==> src/rtl/v_hier_qvec_mon.sv <==
// v_hier_qvec_mon: watches the 4-bit qvec bus from the hierarchical sub-block.
// Each value change becomes a timestamped {ts, old, new} record in a small
// event FIFO, which is drained over a valid/ready port. A saturating change
// counter and a sticky overflow flag feed the debug/status path.

module v_hier_qvec_mon #(
    parameter int DEPTH = 4,   // event FIFO entries, power of two, >= 2
    parameter int TS_W  = 8,   // free-running timestamp width
    parameter int CNT_W = 8    // saturating change counter width
) (
    input  logic              clk,
    input  logic              rst,
    input  logic [3:0]        qvec,
    input  logic              clr,
    output logic              ev_valid,
    input  logic              ev_ready,
    output logic [TS_W+7:0]   ev_data,
    output logic [CNT_W-1:0]  change_cnt,
    output logic              ovf
);

    localparam int AW = $clog2(DEPTH);   // FIFO index width
    localparam int PW = AW + 1;          // pointer width, extra bit marks the lap

    // One logged change; the new value sits in the low nibble of ev_data.
    typedef struct packed {
        logic [TS_W-1:0] ts;
        logic [3:0]      old_q;
        logic [3:0]      new_q;
    } rec_t;

    // ------------------------------------------------------------------
    // Capture pipeline
    // ------------------------------------------------------------------
    logic [3:0]      q_r;       // qvec sampled this edge
    logic [3:0]      q_p;       // previous sample
    logic [1:0]      arm_sr;    // arming shift register
    logic            armed;
    logic [TS_W-1:0] ts;        // free-running timestamp, wraps
    logic            change;

    // Sample qvec, keep the previous sample and advance the timestamp.
    // NOTE: every clocked assignment uses <= so all registers update from
    // the same pre-edge values; blocking here would make q_p see the new q_r.
    always_ff @(posedge clk) begin
        if (rst) begin
            q_r    <= '0;
            q_p    <= '0;
            arm_sr <= '0;
            ts     <= '0;
        end else begin
            q_r    <= qvec;
            q_p    <= q_r;
            arm_sr <= {arm_sr[0], 1'b1};
            ts     <= ts + TS_W'(1);
        end
    end

    // Arming needs two post-reset edges: only then do both q_r and q_p
    // hold real bus samples, so a bus held at a non-zero value cannot be
    // mistaken for a change away from the reset value of q_p.
    assign armed  = arm_sr[1];
    assign change = armed && (q_r != q_p);

    // ------------------------------------------------------------------
    // Event FIFO
    // ------------------------------------------------------------------
    rec_t          mem [DEPTH];
    logic [PW-1:0] wr_ptr;
    logic [PW-1:0] rd_ptr;
    logic          empty;
    logic          full;
    logic          pop;
    logic          push;
    logic          drop;
    rec_t          new_rec;

    // Same lap and same index means empty; opposite lap and same index
    // means full.
    assign empty = (wr_ptr == rd_ptr);
    assign full  = (wr_ptr[AW] != rd_ptr[AW]) &&
                   (wr_ptr[AW-1:0] == rd_ptr[AW-1:0]);

    assign ev_valid = !empty;
    assign pop      = ev_valid && ev_ready;

    // A pop in the same cycle frees the slot, so a full FIFO still accepts
    // the push; only a full FIFO with no pop drops the record.
    assign push = change && (!full || pop);
    assign drop = change && full && !pop;

    // Build the record from the timestamp before this edge.
    always_comb begin
        new_rec       = '0;
        new_rec.ts    = ts;
        new_rec.old_q = q_p;
        new_rec.new_q = q_r;
    end

    // Storage write; gated by reset so a reset edge never leaves a write behind.
    // NOTE: the array has no reset; the pointers alone define which entries
    // are live, and ev_data is forced to zero while the FIFO is empty.
    always_ff @(posedge clk) begin
        if (push && !rst) begin
            mem[wr_ptr[AW-1:0]] <= new_rec;
        end
    end

    // Pointer update; reset empties the FIFO in the same edge.
    always_ff @(posedge clk) begin
        if (rst) begin
            wr_ptr <= '0;
            rd_ptr <= '0;
        end else begin
            if (push) begin
                wr_ptr <= wr_ptr + PW'(1);
            end
            if (pop) begin
                rd_ptr <= rd_ptr + PW'(1);
            end
        end
    end

    // Head entry, held stable until accepted; zero while empty.
    always_comb begin
        ev_data = '0;
        if (!empty) begin
            ev_data = mem[rd_ptr[AW-1:0]];
        end
    end

    // ------------------------------------------------------------------
    // Status: saturating change counter and sticky overflow
    // ------------------------------------------------------------------

    // Count every detected change, dropped or not; clr wins over a same-cycle
    // increment or overflow.
    always_ff @(posedge clk) begin
        if (rst) begin
            change_cnt <= '0;
            ovf        <= 1'b0;
        end else if (clr) begin
            change_cnt <= '0;
            ovf        <= 1'b0;
        end else begin
            if (change && (change_cnt != {CNT_W{1'b1}})) begin
                change_cnt <= change_cnt + CNT_W'(1);
            end
            if (drop) begin
                ovf <= 1'b1;
            end
        end
    end

endmodule

==> config.mk <==
export PLATFORM = asap7
export DESIGN_NAME = v_hier_qvec_mon
export DESIGN_NICKNAME = d
export VERILOG_FILES = /design/src/rtl/v_hier_qvec_mon.sv
export SDC_FILE = /design/constraint.sdc
export NUM_CORES = 1
export LEC_CHECK = 0
export ABC_CLOCK_PERIOD_IN_PS = 320
export BUFFER_PORTS_ARGS = -buffer_cell BUFx2_ASAP7_75t_R
export CORE_ASPECT_RATIO = 1.25
export CORE_MARGIN = 0.5
export CORE_UTILIZATION = 45
export CORNER = TC
export CTS_CLUSTER_DIAMETER = 40
export DETAILED_ROUTE_END_ITERATION = 6
export GPL_TIMING_DRIVEN = 0
export PLACE_DENSITY = 0.69
export SETUP_SLACK_MARGIN = 20.0
export SYNTH_ARGS = -nofsm -noshare
export SYNTH_HDL_FRONTEND = slang
export SYNTH_SLANG_ARGS = --single-unit
export TNS_END_PERCENT = 1
==> constraint.sdc <==
# times in ps, capacitances in fF
create_clock -name clk -period 320 [get_ports clk]
set_clock_uncertainty 10 [all_clocks]
set_input_delay 80 -clock clk [delete_from_list [all_inputs] [get_ports clk]]
set_output_delay 80 -clock clk [all_outputs]
set_load 1 [all_outputs]
==> asap7_excerpts/config.mk <==
# Excerpt of asap7/config.mk
# A value set with ?= is a default, which the design's own settings replace.
export DONT_USE_CELLS          = *x1p*_ASAP7* *xp*_ASAP7*
export DONT_USE_CELLS          += SDF* ICG*
export IO_PLACER_H             ?= M4
export IO_PLACER_V             ?= M5
export MIN_ROUTING_LAYER       ?= M2
export MIN_CLK_ROUTING_LAYER   ?= M4
export MAX_ROUTING_LAYER       ?= M7
==> asap7_excerpts/tech.lef <==
# Excerpt of asap7/lef/asap7_tech_1x_201209.lef
LAYER M2
  TYPE ROUTING ;
  DIRECTION HORIZONTAL ;
  WIDTH 0.018 ;
  PITCH 0.045 0.036 ;
END M2
LAYER M3
  TYPE ROUTING ;
  DIRECTION VERTICAL ;
  PITCH 0.036 ;
  WIDTH 0.018 ;
END M3
LAYER M4
  TYPE ROUTING ;
  DIRECTION HORIZONTAL ;
  PITCH 0.048 ;
  WIDTH 0.024 ;
END M4
LAYER M5
  TYPE ROUTING ;
  DIRECTION VERTICAL ;
  PITCH 0.048 ;
  WIDTH 0.024 ;
END M5
LAYER M6
  TYPE ROUTING ;
  DIRECTION HORIZONTAL ;
  PITCH 0.064 ;
  WIDTH 0.032 ;
END M6
LAYER M7
  TYPE ROUTING ;
  DIRECTION VERTICAL ;
  PITCH 0.064 ;
  WIDTH 0.032 ;
  TYPE ROUTING ;
  DIRECTION VERTICAL ;
END M7
# Excerpt of asap7/lef/asap7sc7p5t_28_R_1x_220121a.lef
SITE asap7sc7p5t
  CLASS CORE ;
  SIZE 0.054 BY 0.270 ;
END asap7sc7p5t
==> asap7_excerpts/setRC.tcl <==
# Excerpt of asap7/setRC.tcl
# Resistance in kohm and capacitance in fF, per um of wire. Final timing uses extracted values instead.
set_layer_rc -layer M2 -resistance 4.62311E-02 -capacitance 1.84542E-01
set_layer_rc -layer M3 -resistance 3.63251E-02 -capacitance 1.53955E-01
set_layer_rc -layer M4 -resistance 2.03083E-02 -capacitance 1.89434E-01
set_layer_rc -layer M5 -resistance 1.93005E-02 -capacitance 1.71593E-01
set_layer_rc -layer M6 -resistance 1.18619E-02 -capacitance 1.76146E-01
set_layer_rc -layer M7 -resistance 1.25311E-02 -capacitance 1.47030E-01
set_wire_rc -signal -resistance 3.23151E-02 -capacitance 1.73323E-01
set_wire_rc -clock -resistance 5.13971E-02 -capacitance 1.44549E-01
==> asap7_excerpts/cells.lib <==
/* An excerpt, not the whole library; the values are those that the flow read. Cells: for some kinds
   of gate, the type with the most total area after synthesis of the first run. It also covers part
   of the worst setup path after layout of the first run. Delay tables are given for some arcs of
   that path, cut to the rows and columns near its slews and loads. Of an arc's conditions, only
   those that set its delay on the path are kept. Further tables are examples, with their first few
   index points only. Units and nominal conditions, the same in each file, are given once.
   Everything else is left out. */
/* asap7/lib/NLDM/asap7sc7p5t_AO_RVT_TT_nldm_211120.lib.gz */
library (asap7sc7p5t_AO_RVT_TT_nldm_211120) {
  delay_model : table_lookup;
  capacitive_load_unit (1,ff);
  leakage_power_unit : "1pW";
  time_unit : "1ps";
  voltage_unit : "1V";
  nom_temperature : 25;
  nom_voltage : 0.7;
  operating_conditions (PVT_0P7V_25C) {
    process : 1;
    temperature : 25;
    voltage : 0.7;
  }
  power_lut_template (power_template_7x7_x1) {
    variable_1 : input_transition_time;
    variable_2 : total_output_net_capacitance;
  }
  cell (AOI21x1_ASAP7_75t_R) {
    area : 0.11664;
    leakage_power () {
      value : 126.959;
    }
    pin (Y) {
      direction : output;
      function : "(!A1 * !B) + (!A2 * !B)";
      internal_power () {
        related_pin : "B";
        when : "(!A1 * !A2)";
        rise_power (power_template_7x7_x1) {
          index_1 ("5, 10");
          index_2 ("0.36, 0.72");
          values ( \
            "0.253657, 0.257604", \
            "0.247912, 0.252821" \
          );
        }
      }
    }
    pin (A1) {
      direction : input;
      capacitance : 1.11252;
      rise_capacitance : 1.09883;
      fall_capacitance : 1.11252;
    }
    pin (A2) {
      direction : input;
      capacitance : 0.963289;
      rise_capacitance : 0.963289;
      fall_capacitance : 0.962465;
    }
    pin (B) {
      direction : input;
      capacitance : 1.13437;
      rise_capacitance : 1.13437;
      fall_capacitance : 1.1324;
    }
  }
}
/* asap7/lib/NLDM/asap7sc7p5t_INVBUF_RVT_TT_nldm_220122.lib.gz */
library (asap7sc7p5t_INVBUF_RVT_TT_nldm_211120) {
  lu_table_template (delay_template_7x7_x1) {
    variable_1 : input_net_transition;
    variable_2 : total_output_net_capacitance;
  }
  cell (BUFx12f_ASAP7_75t_R) {
    area : 0.26244;
    pin (Y) {
      direction : output;
      function : "A";
      timing () {
        related_pin : "A";
        timing_sense : positive_unate;
        timing_type : combinational;
        cell_rise (delay_template_7x7_x1) {
          index_1 ("10, 20, 40");
          index_2 ("5.76, 11.52, 23.04");
          values ( \
            "16.961, 19.547, 24.0485", \
            "20.194, 22.7676, 27.2723", \
            "25.062, 27.7024, 32.2982" \
          );
        }
      }
    }
    pin (A) {
      direction : input;
      capacitance : 2.34288;
      rise_capacitance : 2.34288;
      fall_capacitance : 2.34141;
    }
  }
}
/* asap7/lib/NLDM/asap7sc7p5t_OA_RVT_TT_nldm_211120.lib.gz */
library (asap7sc7p5t_OA_RVT_TT_nldm_211120) {
  cell (OA211x2_ASAP7_75t_R) {
    area : 0.11664;
    leakage_power () {
      value : 158.446;
    }
    pin (Y) {
      direction : output;
      function : "(A1 * B * C) + (A2 * B * C)";
    }
    pin (A1) {
      direction : input;
      capacitance : 0.488092;
      rise_capacitance : 0.483123;
      fall_capacitance : 0.488092;
    }
    pin (A2) {
      direction : input;
      capacitance : 0.516908;
      rise_capacitance : 0.516651;
      fall_capacitance : 0.516908;
    }
    pin (B) {
      direction : input;
      capacitance : 0.393812;
      rise_capacitance : 0.393812;
      fall_capacitance : 0.387549;
    }
    pin (C) {
      direction : input;
      capacitance : 0.404454;
      rise_capacitance : 0.404454;
      fall_capacitance : 0.395856;
    }
  }
}
/* asap7/lib/NLDM/asap7sc7p5t_SEQ_RVT_TT_nldm_220123.lib */
library (asap7sc7p5t_SEQ_RVT_TT_nldm_220123) {
  lu_table_template (delay_template_7x7) {
    variable_1 : input_net_transition;
    variable_2 : total_output_net_capacitance;
  }
  power_lut_template (passive_power_template_7x1) {
    variable_1 : input_transition_time;
  }
  cell (DFFHQNx1_ASAP7_75t_R) {
    area : 0.2916;
    leakage_power () {
      value : 229.737;
    }
    pin (QN) {
      direction : output;
      function : "IQN";
      timing () {
        related_pin : "CLK";
        timing_sense : non_unate;
        timing_type : rising_edge;
        cell_rise (delay_template_7x7) {
          index_1 ("10, 20, 40, 80");
          index_2 ("0.72, 1.44, 2.88");
          values ( \
            "48.6113, 53.4897, 61.4278", \
            "51.8696, 56.7494, 64.6866", \
            "57.2704, 62.1524, 70.0953", \
            "64.7174, 69.5804, 77.5282" \
          );
        }
      }
    }
    pin (CLK) {
      direction : input;
      capacitance : 0.474736;
      rise_capacitance : 0.474467;
      fall_capacitance : 0.474736;
      internal_power () {
        when : "(!D * !QN)";
        fall_power (passive_power_template_7x1) {
          index_1 ("5, 10");
          values ( \
            "0.573837, 0.570405" \
          );
        }
      }
    }
    pin (D) {
      direction : input;
      capacitance : 0.558822;
      rise_capacitance : 0.558822;
      fall_capacitance : 0.555706;
    }
    ff (IQN,IQNN) {
      clocked_on : "CLK";
      next_state : "!D";
    }
  }
}
/* asap7/lib/NLDM/asap7sc7p5t_SIMPLE_RVT_TT_nldm_211120.lib.gz */
library (asap7sc7p5t_SIMPLE_RVT_TT_nldm_211120) {
  lu_table_template (delay_template_7x7_x1) {
    variable_1 : input_net_transition;
    variable_2 : total_output_net_capacitance;
  }
  cell (AND2x2_ASAP7_75t_R) {
    area : 0.08748;
    leakage_power () {
      value : 149.786;
    }
    pin (Y) {
      direction : output;
      function : "(A * B)";
    }
    pin (A) {
      direction : input;
      capacitance : 0.483326;
      rise_capacitance : 0.483326;
      fall_capacitance : 0.470103;
    }
    pin (B) {
      direction : input;
      capacitance : 0.526322;
      rise_capacitance : 0.526025;
      fall_capacitance : 0.526322;
    }
  }
  cell (NAND3x1_ASAP7_75t_R) {
    area : 0.16038;
    pin (Y) {
      direction : output;
      function : "(!A) + (!B) + (!C)";
      timing () {
        related_pin : "C";
        timing_sense : negative_unate;
        timing_type : combinational;
        cell_rise (delay_template_7x7_x1) {
          index_1 ("10, 20");
          index_2 ("1.44, 2.88, 5.76");
          values ( \
            "19.0814, 24.9986, 36.5961", \
            "22.6392, 28.6298, 40.2917" \
          );
        }
      }
    }
    pin (A) {
      direction : input;
      capacitance : 1.29358;
      rise_capacitance : 1.29249;
      fall_capacitance : 1.29358;
    }
    pin (B) {
      direction : input;
      capacitance : 1.26033;
      rise_capacitance : 1.26033;
      fall_capacitance : 1.20717;
    }
    pin (C) {
      direction : input;
      capacitance : 1.208;
      rise_capacitance : 1.208;
      fall_capacitance : 1.14982;
    }
  }
  cell (XNOR2x2_ASAP7_75t_R) {
    area : 0.16038;
    pin (Y) {
      direction : output;
      function : "(A * B) + (!A * !B)";
      timing () {
        related_pin : "B";
        timing_sense : negative_unate;
        timing_type : combinational;
        when : "!A";
        cell_fall (delay_template_7x7_x1) {
          index_1 ("20, 40");
          index_2 ("1.44, 2.88, 5.76");
          values ( \
            "38.2382, 41.883, 47.8217", \
            "42.1618, 45.8018, 51.7357" \
          );
        }
      }
    }
    pin (A) {
      direction : input;
      capacitance : 0.972655;
      rise_capacitance : 0.968393;
      fall_capacitance : 0.972655;
    }
    pin (B) {
      direction : input;
      capacitance : 0.940348;
      rise_capacitance : 0.940348;
      fall_capacitance : 0.83577;
    }
  }
}
## The excerpt's cells in the synthesized netlist of the first run

Cells by type:

| cell | count | area (um^2) |
|---|---|---|
| DFFHQNx1 | 99 | 28.868 |
| AOI21x1 | 67 | 7.815 |
| AND2x2 | 50 | 4.374 |
| OA211x2 | 35 | 4.082 |
| XNOR2x2 | 4 | 0.642 |
| NAND3x1 | 1 | 0.160 |
| types not in the excerpt (26) | 241 | 22.205 |
| all cells | 497 | 68.147 |

## Cell delays on the worst setup path of the routed design of the first run

With extracted wires. A load is pins plus wire; the timer also models wire resistance, so a delay can differ from the table's value at that load.

| start of the path | value |
|---|---|
| kind | register -> output |
| launch clock arrival | 65.4 ps |

Arc by arc:

| cell | arc | edges | input wire delay (ps) | input transition (ps) | fanout | output load (fF) | arc delay (ps) | output arrival (ps) |
|---|---|---|---|---|---|---|---|---|
| DFFHQNx1 | CLK to QN | rise to rise | 0.0 | 28.7 | 2 | 2.05 | 62.4 | 127.8 |
| XNOR2x2 | B to Y | rise to fall | 0.3 | 30.5 | 1 | 1.21 | 39.7 | 167.8 |
| NAND3x1 | C to Y | fall to rise | 0.1 | 11.2 | 2 | 1.98 | 21.7 | 189.6 |
| BUFx6f | A to Y | rise to rise | 0.1 | 29.6 | 3 | 7.89 | 25.6 | 215.3 |
| BUFx12f | A to Y | rise to rise | 0.4 | 17.2 | 8 | 6.98 | 19.2 | 234.9 |
| OA21x2 | B to Y | rise to rise | 2.0 | 12.6 | 1 | 1.22 | 22.9 | 259.8 |
| BUFx3 | A to Y | rise to rise | 0.2 | 11.2 | 1 | 1.12 | 16.9 | 277.0 |

| end of the path | value |
|---|---|
| data arrival time | 277.1 ps |
| required time | 230.0 ps |
| setup slack | -47.1 ps |

==> results of run 1 <==
==> logic make-up after synthesis <==
kind of cell	Yosys count	synth area share, %
AOI/OAI and AO/OA	148	24.5
xor gates and xnor gates	14	3.42
buffers and inverters	93	9.18
DFF	99	42.4
and+or+nand+nor	143	20.6
==> stage by stage <==
stage          util, %  setup WS (ps)  cell area (µm²)  setup TNS (ps)  hold WS (ps)
3_5_place_dp      49.7          -24.9             73.5            -553          39.3
2_1_floorplan        -           16.3             68.2               0          38.6
5_1_grt           53.1          -59.2             78.6            -947          13.8
6_report          53.1          -47.1             78.6            -748          18.6
4_1_cts           52.5          -47.7             77.8            -759          18.0
3_3_place_gp      49.7          -24.9             73.5            -499          39.7
==> state kept, by name (all words and copies together) (netlist names), 2 cells and up, named ones only <==
register    count
q_p             4
change_cnt      8
wr_ptr          3
q_r             4
arm_sr          2
ts              8
mem            64
rd_ptr          3
==> worst max-delay path, stage by stage (launching register included) <==
cell and delay [ps]:
DFFHQNx1 62, XNOR2x2 40, NAND3x1 22, BUFx6f 26
BUFx12f 19, OA21x2 23, BUFx3 17
==> where the power goes <==
| part | internal (mW) | total [mW] | switching [mW] |
|---|---|---|---|
| clock network | 0.0946 | 0.213 | 0.119 |
| registers | 0.460 | 0.499 | 0.0389 |
| logic | 0.193 | 0.310 | 0.117 |
==> cell type report <==
cell class / count / area (µm²)
repair buffers: 45 / 3.94
plain buffers: 45 / 5.23
fillers: 748 / 69.3
clock buffers: 14 / 1.63
clock inverters: 2 / 0.175
multi-input cells: 305 / 33.8
flip-flops and latches: 99 / 28.9
well taps: 100 / 2.92
inverters: 48 / 2.11
==> per-layer routing <==
layer	vias up	share of wire (%)	global-route usage, %
M7	-	0	0
M6	0	0	0
M5	0	2.0	1.96
M4	26	4.9	2.11
M3	154	54	19.1
M2	2343	39	18.2
M1	1736	-	-
==> what timing repair did <==
action	CTS	global route
endpoints found under the hold margin	0	0
pin swaps	11	16
cloned	1	0
gates resized for setup	53	15
setup buffers	10	1
hold buffers	0	0
endpoints found under the setup margin	54	64
==> worst paths after layout <==
check / cells past startpoint / endpoint
setup reg to reg: 8 / mem[3][12]
hold / removal: 2 / q_r[0]
hold reg to reg: 1 / arm_sr[1]
setup / recovery: 6 / ev_data[0]
==> layout by cell type (no fill, tap or decap), drive strengths merged <==
cell    instances
NOR2           10
AND4            4
OAI21           8
INV            50
BUF           104
AND3            9
AND2           60
OR5             2
XOR2            4
NAND3           1
AO21            3
AOI21          67
OA211          35
OA21           35
XNOR2          10
AND5            1
OR2             3
NAND2          36
OR4             5
DFFHQN         99
NOR3            3
OR3             9
==> flow_metrics.tcl, run 1 <==
set metrics [dict create \
    synthTopCellsByCount "DFFHQNx1, AOI21x1, AND2x2, INVx1, NAND2x1" \
    grtUsageTotal_pct 8.58 \
    area_growth_pct 15.4 \
    synthCells 497 \
    wl_m3_um 634 \
    grt_max_degree 16 \
    ys_seq_area_share_pct 42.4 \
    yosysTopAreaCell "DFFHQNx1" \
    maxCapViolCount 0 \
    clk_latency_ps 65 \
    cts_tree "done" \
    powerDensity_nw_per_um2 13000 \
    hpwl_um 895 \
    num_io_pins 34 \
    cp-start-kind "register" \
    clkTransAtPathRegs_ps 29 \
    grt.overflow.total 0 \
    required_ps 230 \
    setup_viol 17 \
    finalHoldViolations 0 \
    cts-root-buf "BUFx4" \
    cts_buffer_depth 2 \
    cp-startpoint "wr_ptr[2]" \
    failed_checks "negative setup slack" \
    fin_crit_ps 367 \
    synth_ff_type "DFFHQNx1" \
    ys_ff_latch 99 \
    core_area_um2 148 \
    syn_nets 505 \
    gp_congestion 0.547 \
    fin_crit_sh_pct 115 \
    cts-htree-levels 3 \
    r2r-start "q_r[0]" \
    synth.area.top_cells "DFFHQNx1, AOI21x1, AND2x2, OA211x2, OA21x2" \
    vdd_drop_max_mv 4.69 \
    synth_top_area_share_pct 42.4 \
    diodes 0 \
    route.m4.wl_um 58 \
    viasPerCell 6.47 \
    min_from "qvec[0]" \
    final_antenna_net_count 0 \
    drtIter0Drc 91 \
    fmaxAchievable_ghz 2.72 \
    routed_wl_um 1180 \
    clock-sinks 99 \
    cts_buffers 9 \
    syn_area_um2 68.1 \
    async_reset_ff_share_pct 0 \
    dieArea_um2 177 \
    dr.pass1.iters 4 \
    yosysWarnings 1 \
    drv_slew 0 \
    syn_avg_cell_area_um2 0.137 \
    critical_path_class "reg2out" \
    start_util_pct 46.0 \
    rows 50 \
    tightest_slew_ps 72.0 \
    rrSetupSlack_ps 8 \
    power_leakage_nw 78.2 \
    relSlewSlack_pct 77.5 \
    rsz0062_at_grt "yes" \
    dp.cells 630 \
    worstPathArrival_ps 277 \
    grt_pass1_wl_um 1950 \
    dr_total_vias 4259 \
    synth_cell_types 32 \
    critPathMaxFanout 8 \
    totalPowerFinal_mw 1.02 \
    end_kind "output pin" \
    m2_length_um 462 \
    die_w_um 12.0 \
    hold_path.class "in2reg" \
    avgRoutedWirePerCell_um 1.79 \
    fin_nets 561 \
    port_buffers 33 \
    drcViolationCount 0 \
    final.setup.worst_slack_ps -47.1 \
    grt_pass1_vias 4157 \
    status "finished, violations left" \
    layout-drive-gt1-share_pct 46.6 \
    fp.dieH_um 14.8 \
    stdcell_count 658 \
    post-synth-top-count-cell "DFFHQNx1" \
]
No activity file was read; power rests on OpenSTA's default activity.
==> run 2: changes to the inputs <==
--- a/constraint.sdc
+++ b/constraint.sdc
@@ -5,2 +5,2 @@
 set_output_delay 80 -clock clk [all_outputs]
-set_load 1 [all_outputs]
+set_load 10 [all_outputs]
==> run 2 against run 1 <==
Net effect:
- the run still ends with negative setup slack unresolved
- sequential cell count unchanged
- total power grew 16%
- combinational power is 26% higher
- count of clock-buffer cells in the layout grew 1
- sequential share of layout area decreased by 0.99 points
- non-clock buffer count up 1
- register-to-register slack barely moved
- clock power rose by 38%
- first-iteration DRC count grew 16%
- critical endpoint is now ev_data[11]
- largest power group unchanged
==> flow_metrics.tcl, run 2 (synthesis results as in run 1) <==
set metrics [dict create \
    fp.dieH_um 14.8 \
    stdcell_area_um2 80.8 \
    fin_crit_sh_pct 121 \
    cp-start-kind "register" \
    critPathMaxFanout 5 \
    hpwl_um 873 \
    cts-htree-levels 3 \
    dr_total_vias 4236 \
    rows 50 \
    drtIter0Drc 106 \
    drcViolationCount 0 \
    area_growth_pct 18.6 \
    cts_buffers 9 \
    rrSetupSlack_ps 8 \
    avgRoutedWirePerCell_um 1.80 \
    utilization_pct 54.6 \
    crit_slowest_cell "DFFHQNx1" \
    dp.cells 630 \
    clkTransAtPathRegs_ps 31 \
    required_ps 230 \
    grt.overflow.total 0 \
    viasPerCell 6.43 \
    grt_max_degree 17 \
    min_path_cells 2 \
    failed_checks "negative setup slack" \
    min_to "q_r[2]" \
    fin_nets 562 \
    final.setup.worst_slack_ps -68.2 \
    die_w_um 12.0 \
    route.m4.wl_um 60 \
    stdcell_count 659 \
    dieArea_um2 177 \
    fmaxAchievable_ghz 2.58 \
    hold_path.class "in2reg" \
    dr.pass1.iters 4 \
    worstPathArrival_ps 298 \
    powerDensity_nw_per_um2 14600 \
    cts_tree "done" \
    start_util_pct 46.0 \
    rsz0062_at_grt "yes" \
    drv_slew 0 \
    tns_ps -1072 \
    cts-root-buf "BUFx4" \
    relSlewSlack_pct 77.4 \
    maxCapViolCount 0 \
    totalPowerFinal_mw 1.18 \
    final_common_cell "DFFHQNx1" \
    wl_m3_um 641 \
    layout_common_cells "DFFHQNx1, AOI21x1, INVx1" \
    num_io_pins 34 \
    diodes 0 \
    status "finished, violations left" \
    critical_path_class "reg2out" \
    power_leakage_nw 83.2 \
    vdd_drop_max_mv 5.45 \
    fin_crit_ps 388 \
    cp-startpoint "wr_ptr[1]" \
    largest_reg_flops 64 \
    core_area_um2 148 \
    port_buffers 33 \
    clock-sinks 99 \
    finalHoldViolations 0 \
    layout-drive-gt1-share_pct 46.7 \
    crit_top_cell "BUFx6f" \
    min_from "qvec[2]" \
    m2_length_um 461 \
    grt_pass1_wl_um 1910 \
    grtUsageTotal_pct 8.46 \
    final_antenna_net_count 0 \
    dpl_cell_area_um2 73.7 \
    clk_latency_ps 68 \
    setup_viol 17 \
    routed_wl_um 1190 \
    cp_cell_sequence "BUFx6f > XNOR2x1 > NAND3x1 > BUFx6f > BUFx12f > OA21x2 > BUFx6f" \
    r2r-start "wr_ptr[2]" \
    reg2reg_to "mem[0][12]" \
    end_kind "output pin" \
    gp_congestion 0.544 \
    tightest_slew_ps 72.4 \
    cts_buffer_depth 2 \
    reg2reg_depth 7 \
    grt_pass1_vias 4088 \
    max_stage_delay_ps 58 \
]
-- run 2: cell types whose count changed in the layout (fill, tap and decap cells not counted) --
cell     previous run  this run
BUFx3              33        14
BUFx12f             3         4
BUFx6f             19        38
BUFx2              32        31
INVx3               1         0
BUFx10              2         4
INVx5               1         0
BUFx24              0         2
AND2x4             20        18
BUFx4f              6         4
AND2x2             40        42
INVx6               0         1
-- run 2: worst max-delay path by stage --
| stage | to | slack (ps) | cells past startpoint |
|---|---|---|---|
| finish | ev_data[11] | -68 | 7 |
| CTS | ev_data[12] | -66 | 7 |
| global placement | mem[3][9] | -25 | 7 |
| global route | ev_data[11] | -77 | 7 |
| detailed placement | mem[3][9] | -25 | 7 |
| floorplan | ev_data[10] | 13 | 5 |
-- run 2: power by group --
group | internal (mW) | switching (mW)
logic | 0.212 | 0.177
registers | 0.460 | 0.0393
clock network | 0.167 | 0.126
total | 0.839 | 0.343
-- run 2: what timing repair did --
item / in CTS / in global routing
endpoints found under the hold margin: 0 / 0
setup buffers: 9 / 2
hold buffers: 0 / 0
cloned: 1 / 1
resized for setup: 73 / 27
pin swaps: 11 / 13
endpoints found under the setup margin: 54 / 64
-- run 2: worst max-delay path, delay by kind of cell (launching register included) --
kind	cells	cell delay, ps
AOI/OAI and AO/OA	1	23
xor gates and xnor gates	1	23
buffers and inverters	4	90
DFF	1	58
and+or+nand+nor	1	30
-- run 2: metal layers --
layer	GRT usage, %	part of all wire [%]
M2	18.2	39
M4	1.95	5.1
M7	0	0
M3	18.5	54
M5	2.18	2.1
M6	0	0
-- run 2: stage by stage --
stage | hold slack (ps) | setup slack [ps]
global route | 11.9 | -77.4
global placement | 39.7 | -24.6
finish | 16.7 | -68.2
detailed placement | 39.5 | -25.2
CTS | 16.5 | -65.6
floorplan | 38.6 | 12.9
-- run 2: final cells by class --
cell class	count	area, µm²
fill	737	67.2
tap	100	2.92
clock buffer	15	2.61
sequential	99	28.9
inverter	48	2.11
clock inverter	1	0.117
multi-input combinational	305	33.6
timing repair buffer	46	5.02
buffer	45	5.53
==> run 3: changes to the inputs <==
- ABC_CLOCK_PERIOD_IN_PS: 320 -> 410
- clock period: 320 -> 410 ps (I/O delays scaled with it)
==> run 3 against run 2 <==
Net effect:
- the run now ends clean
- count of clock-buffer cells in the layout is 2 lower
- global-route usage hardly changed
- routed wire length is 0.42% lower
- final area is 3.5% lower
- first-iteration DRC count is 18% lower
- clock power is 37% lower
- die area stayed put
- critical endpoint is now ev_data[13]
==> flow_metrics.tcl, run 3 (synthesis results as in run 1) <==
set metrics [dict create \
    status "completed" \
    finalHoldViolations 0 \
    grt_pass1_wl_um 1930 \
    rsz0062_at_grt "yes" \
    dr.pass1.iters 4 \
    port_buffers 33 \
    fp.dieH_um 14.8 \
    min_to "arm_sr[1]" \
    final.setup.worst_slack_ps 10.9 \
    area_growth_pct 14.5 \
    reg2reg_depth 7 \
    die_w_um 12.0 \
    hpwl_um 898 \
    power_leakage_nw 76.5 \
    rrSetupSlack_ps 92 \
    clock-sinks 99 \
    core_area_um2 148 \
    final_antenna_net_count 0 \
    clkTransAtPathRegs_ps 29 \
    fin_crit_sh_pct 97.3 \
    drcViolationCount 0 \
    drv_slew 0 \
    tightest_slew_ps 74.9 \
    start_util_pct 46.0 \
    n_fill_cell 723 \
    hold_path.class "reg2reg" \
    gp_congestion 0.545 \
    routed_wl_um 1180 \
    relSlewSlack_pct 76.6 \
    fin_nets 560 \
    setup_viol 0 \
    fmaxAchievable_ghz 2.51 \
    worstPathArrival_ps 287 \
    critical_path_class "reg2out" \
    reg2reg_to "mem[2][12]" \
    cp-start-kind "register" \
    min_path_cells 1 \
    vdd_drop_max_mv 4.49 \
    dr_total_vias 4279 \
    diodes 0 \
    end_kind "output pin" \
    critPathMaxFanout 7 \
    seq_area_um2 28.9 \
    clk_latency_ps 65 \
    num_io_pins 34 \
    r2r-start "wr_ptr[2]" \
    layout_common_cells "DFFHQNx1, AOI21x1, AND2x2" \
    fin_crit_ps 399 \
    powerDensity_nw_per_um2 11000 \
    avgRoutedWirePerCell_um 1.80 \
    cts_tree "done" \
    utilization_pct 52.7 \
    drtIter0Drc 87 \
    grt_max_degree 16 \
    maxCapViolCount 0 \
    grt_pass1_vias 4153 \
    cts-htree-levels 3 \
    cts_buffers 9 \
    post-place-ws_ps 14.9 \
    tns_ps 0 \
    layout-drive-gt1-share_pct 45.5 \
    grtUsageTotal_pct 8.44 \
    min_from "arm_sr[0]" \
    largest_reg_flops 64 \
    final_common_cell "DFFHQNx1" \
    required_ps 298 \
    cts_buffer_depth 2 \
    dieArea_um2 177 \
    grt.overflow.total 0 \
    cts-root-buf "BUFx4" \
    viasPerCell 6.52 \
    rows 50 \
    multi_input_area_um2 33.0 \
]
[run 3: report_power, final]
group | switching [mW] | leakage, nW | internal, mW
sequential | 0.0299 | 22.0 | 0.359
clock | 0.0929 | 2.69 | 0.0907
combinational | 0.136 | 51.8 | 0.153
[run 3: worst max path at each step]
stage | start | endpoint | cells after the start
floorplan | wr_ptr[2] | ev_data[10] | 5
global placement | wr_ptr[2] | ev_data[13] | 6
detailed placement | wr_ptr[2] | ev_data[13] | 6
CTS | wr_ptr[0] | ev_data[13] | 7
global route | wr_ptr[0] | ev_data[1] | 7
finish | wr_ptr[2] | ev_data[13] | 6
[run 3: what timing repair did]
item,in CTS,in global routing
setup buffers,10,0
pin swaps,1,1
hold buffers,0,0
endpoints found under the setup margin,17,17
resized for setup,58,2
cloned,1,0
[run 3: area by class of cell]
type	count	share of cell area, %
buffer	45	6.00
clock buffer	13	2.41
clock inverter	2	0.187
inverter	48	2.69
multi-input combinational	305	42.3
sequential	99	37.0
tap	100	3.74
timing repair buffer	44	5.63
[run 3: layer usage]
layer	vias to the layer above	GRT usage, %	wire (µm)
M1	1731	-	-
M2	2370	18.2	478
M3	150	18.8	630
M4	28	1.67	50
M5	0	1.99	22
M6	0	0	0
M7	-	0	0
[run 3: through the flow]
step / hold WS [ps] / area [µm²] / power (mW) / instances
global placement: 39.6 / 73.5 / 0.658 / 630
detailed placement: 39.1 / 73.5 / 0.662 / 630
finish: 38.8 / 78.0 / 0.862 / 656
global route: 38.0 / 78.0 / 0.885 / 656
floorplan: 38.6 / 68.1 / 0.628 / 497
CTS: 39.2 / 78.0 / 0.864 / 656
[run 3: worst max-delay path: stages (launching register included)]
cell	delay, ps
DFFHQNx1	62
XNOR2x2	40
NAND3x1	22
BUFx6f	26
BUFx12f	20
OA21x2	24
BUFx6f	23
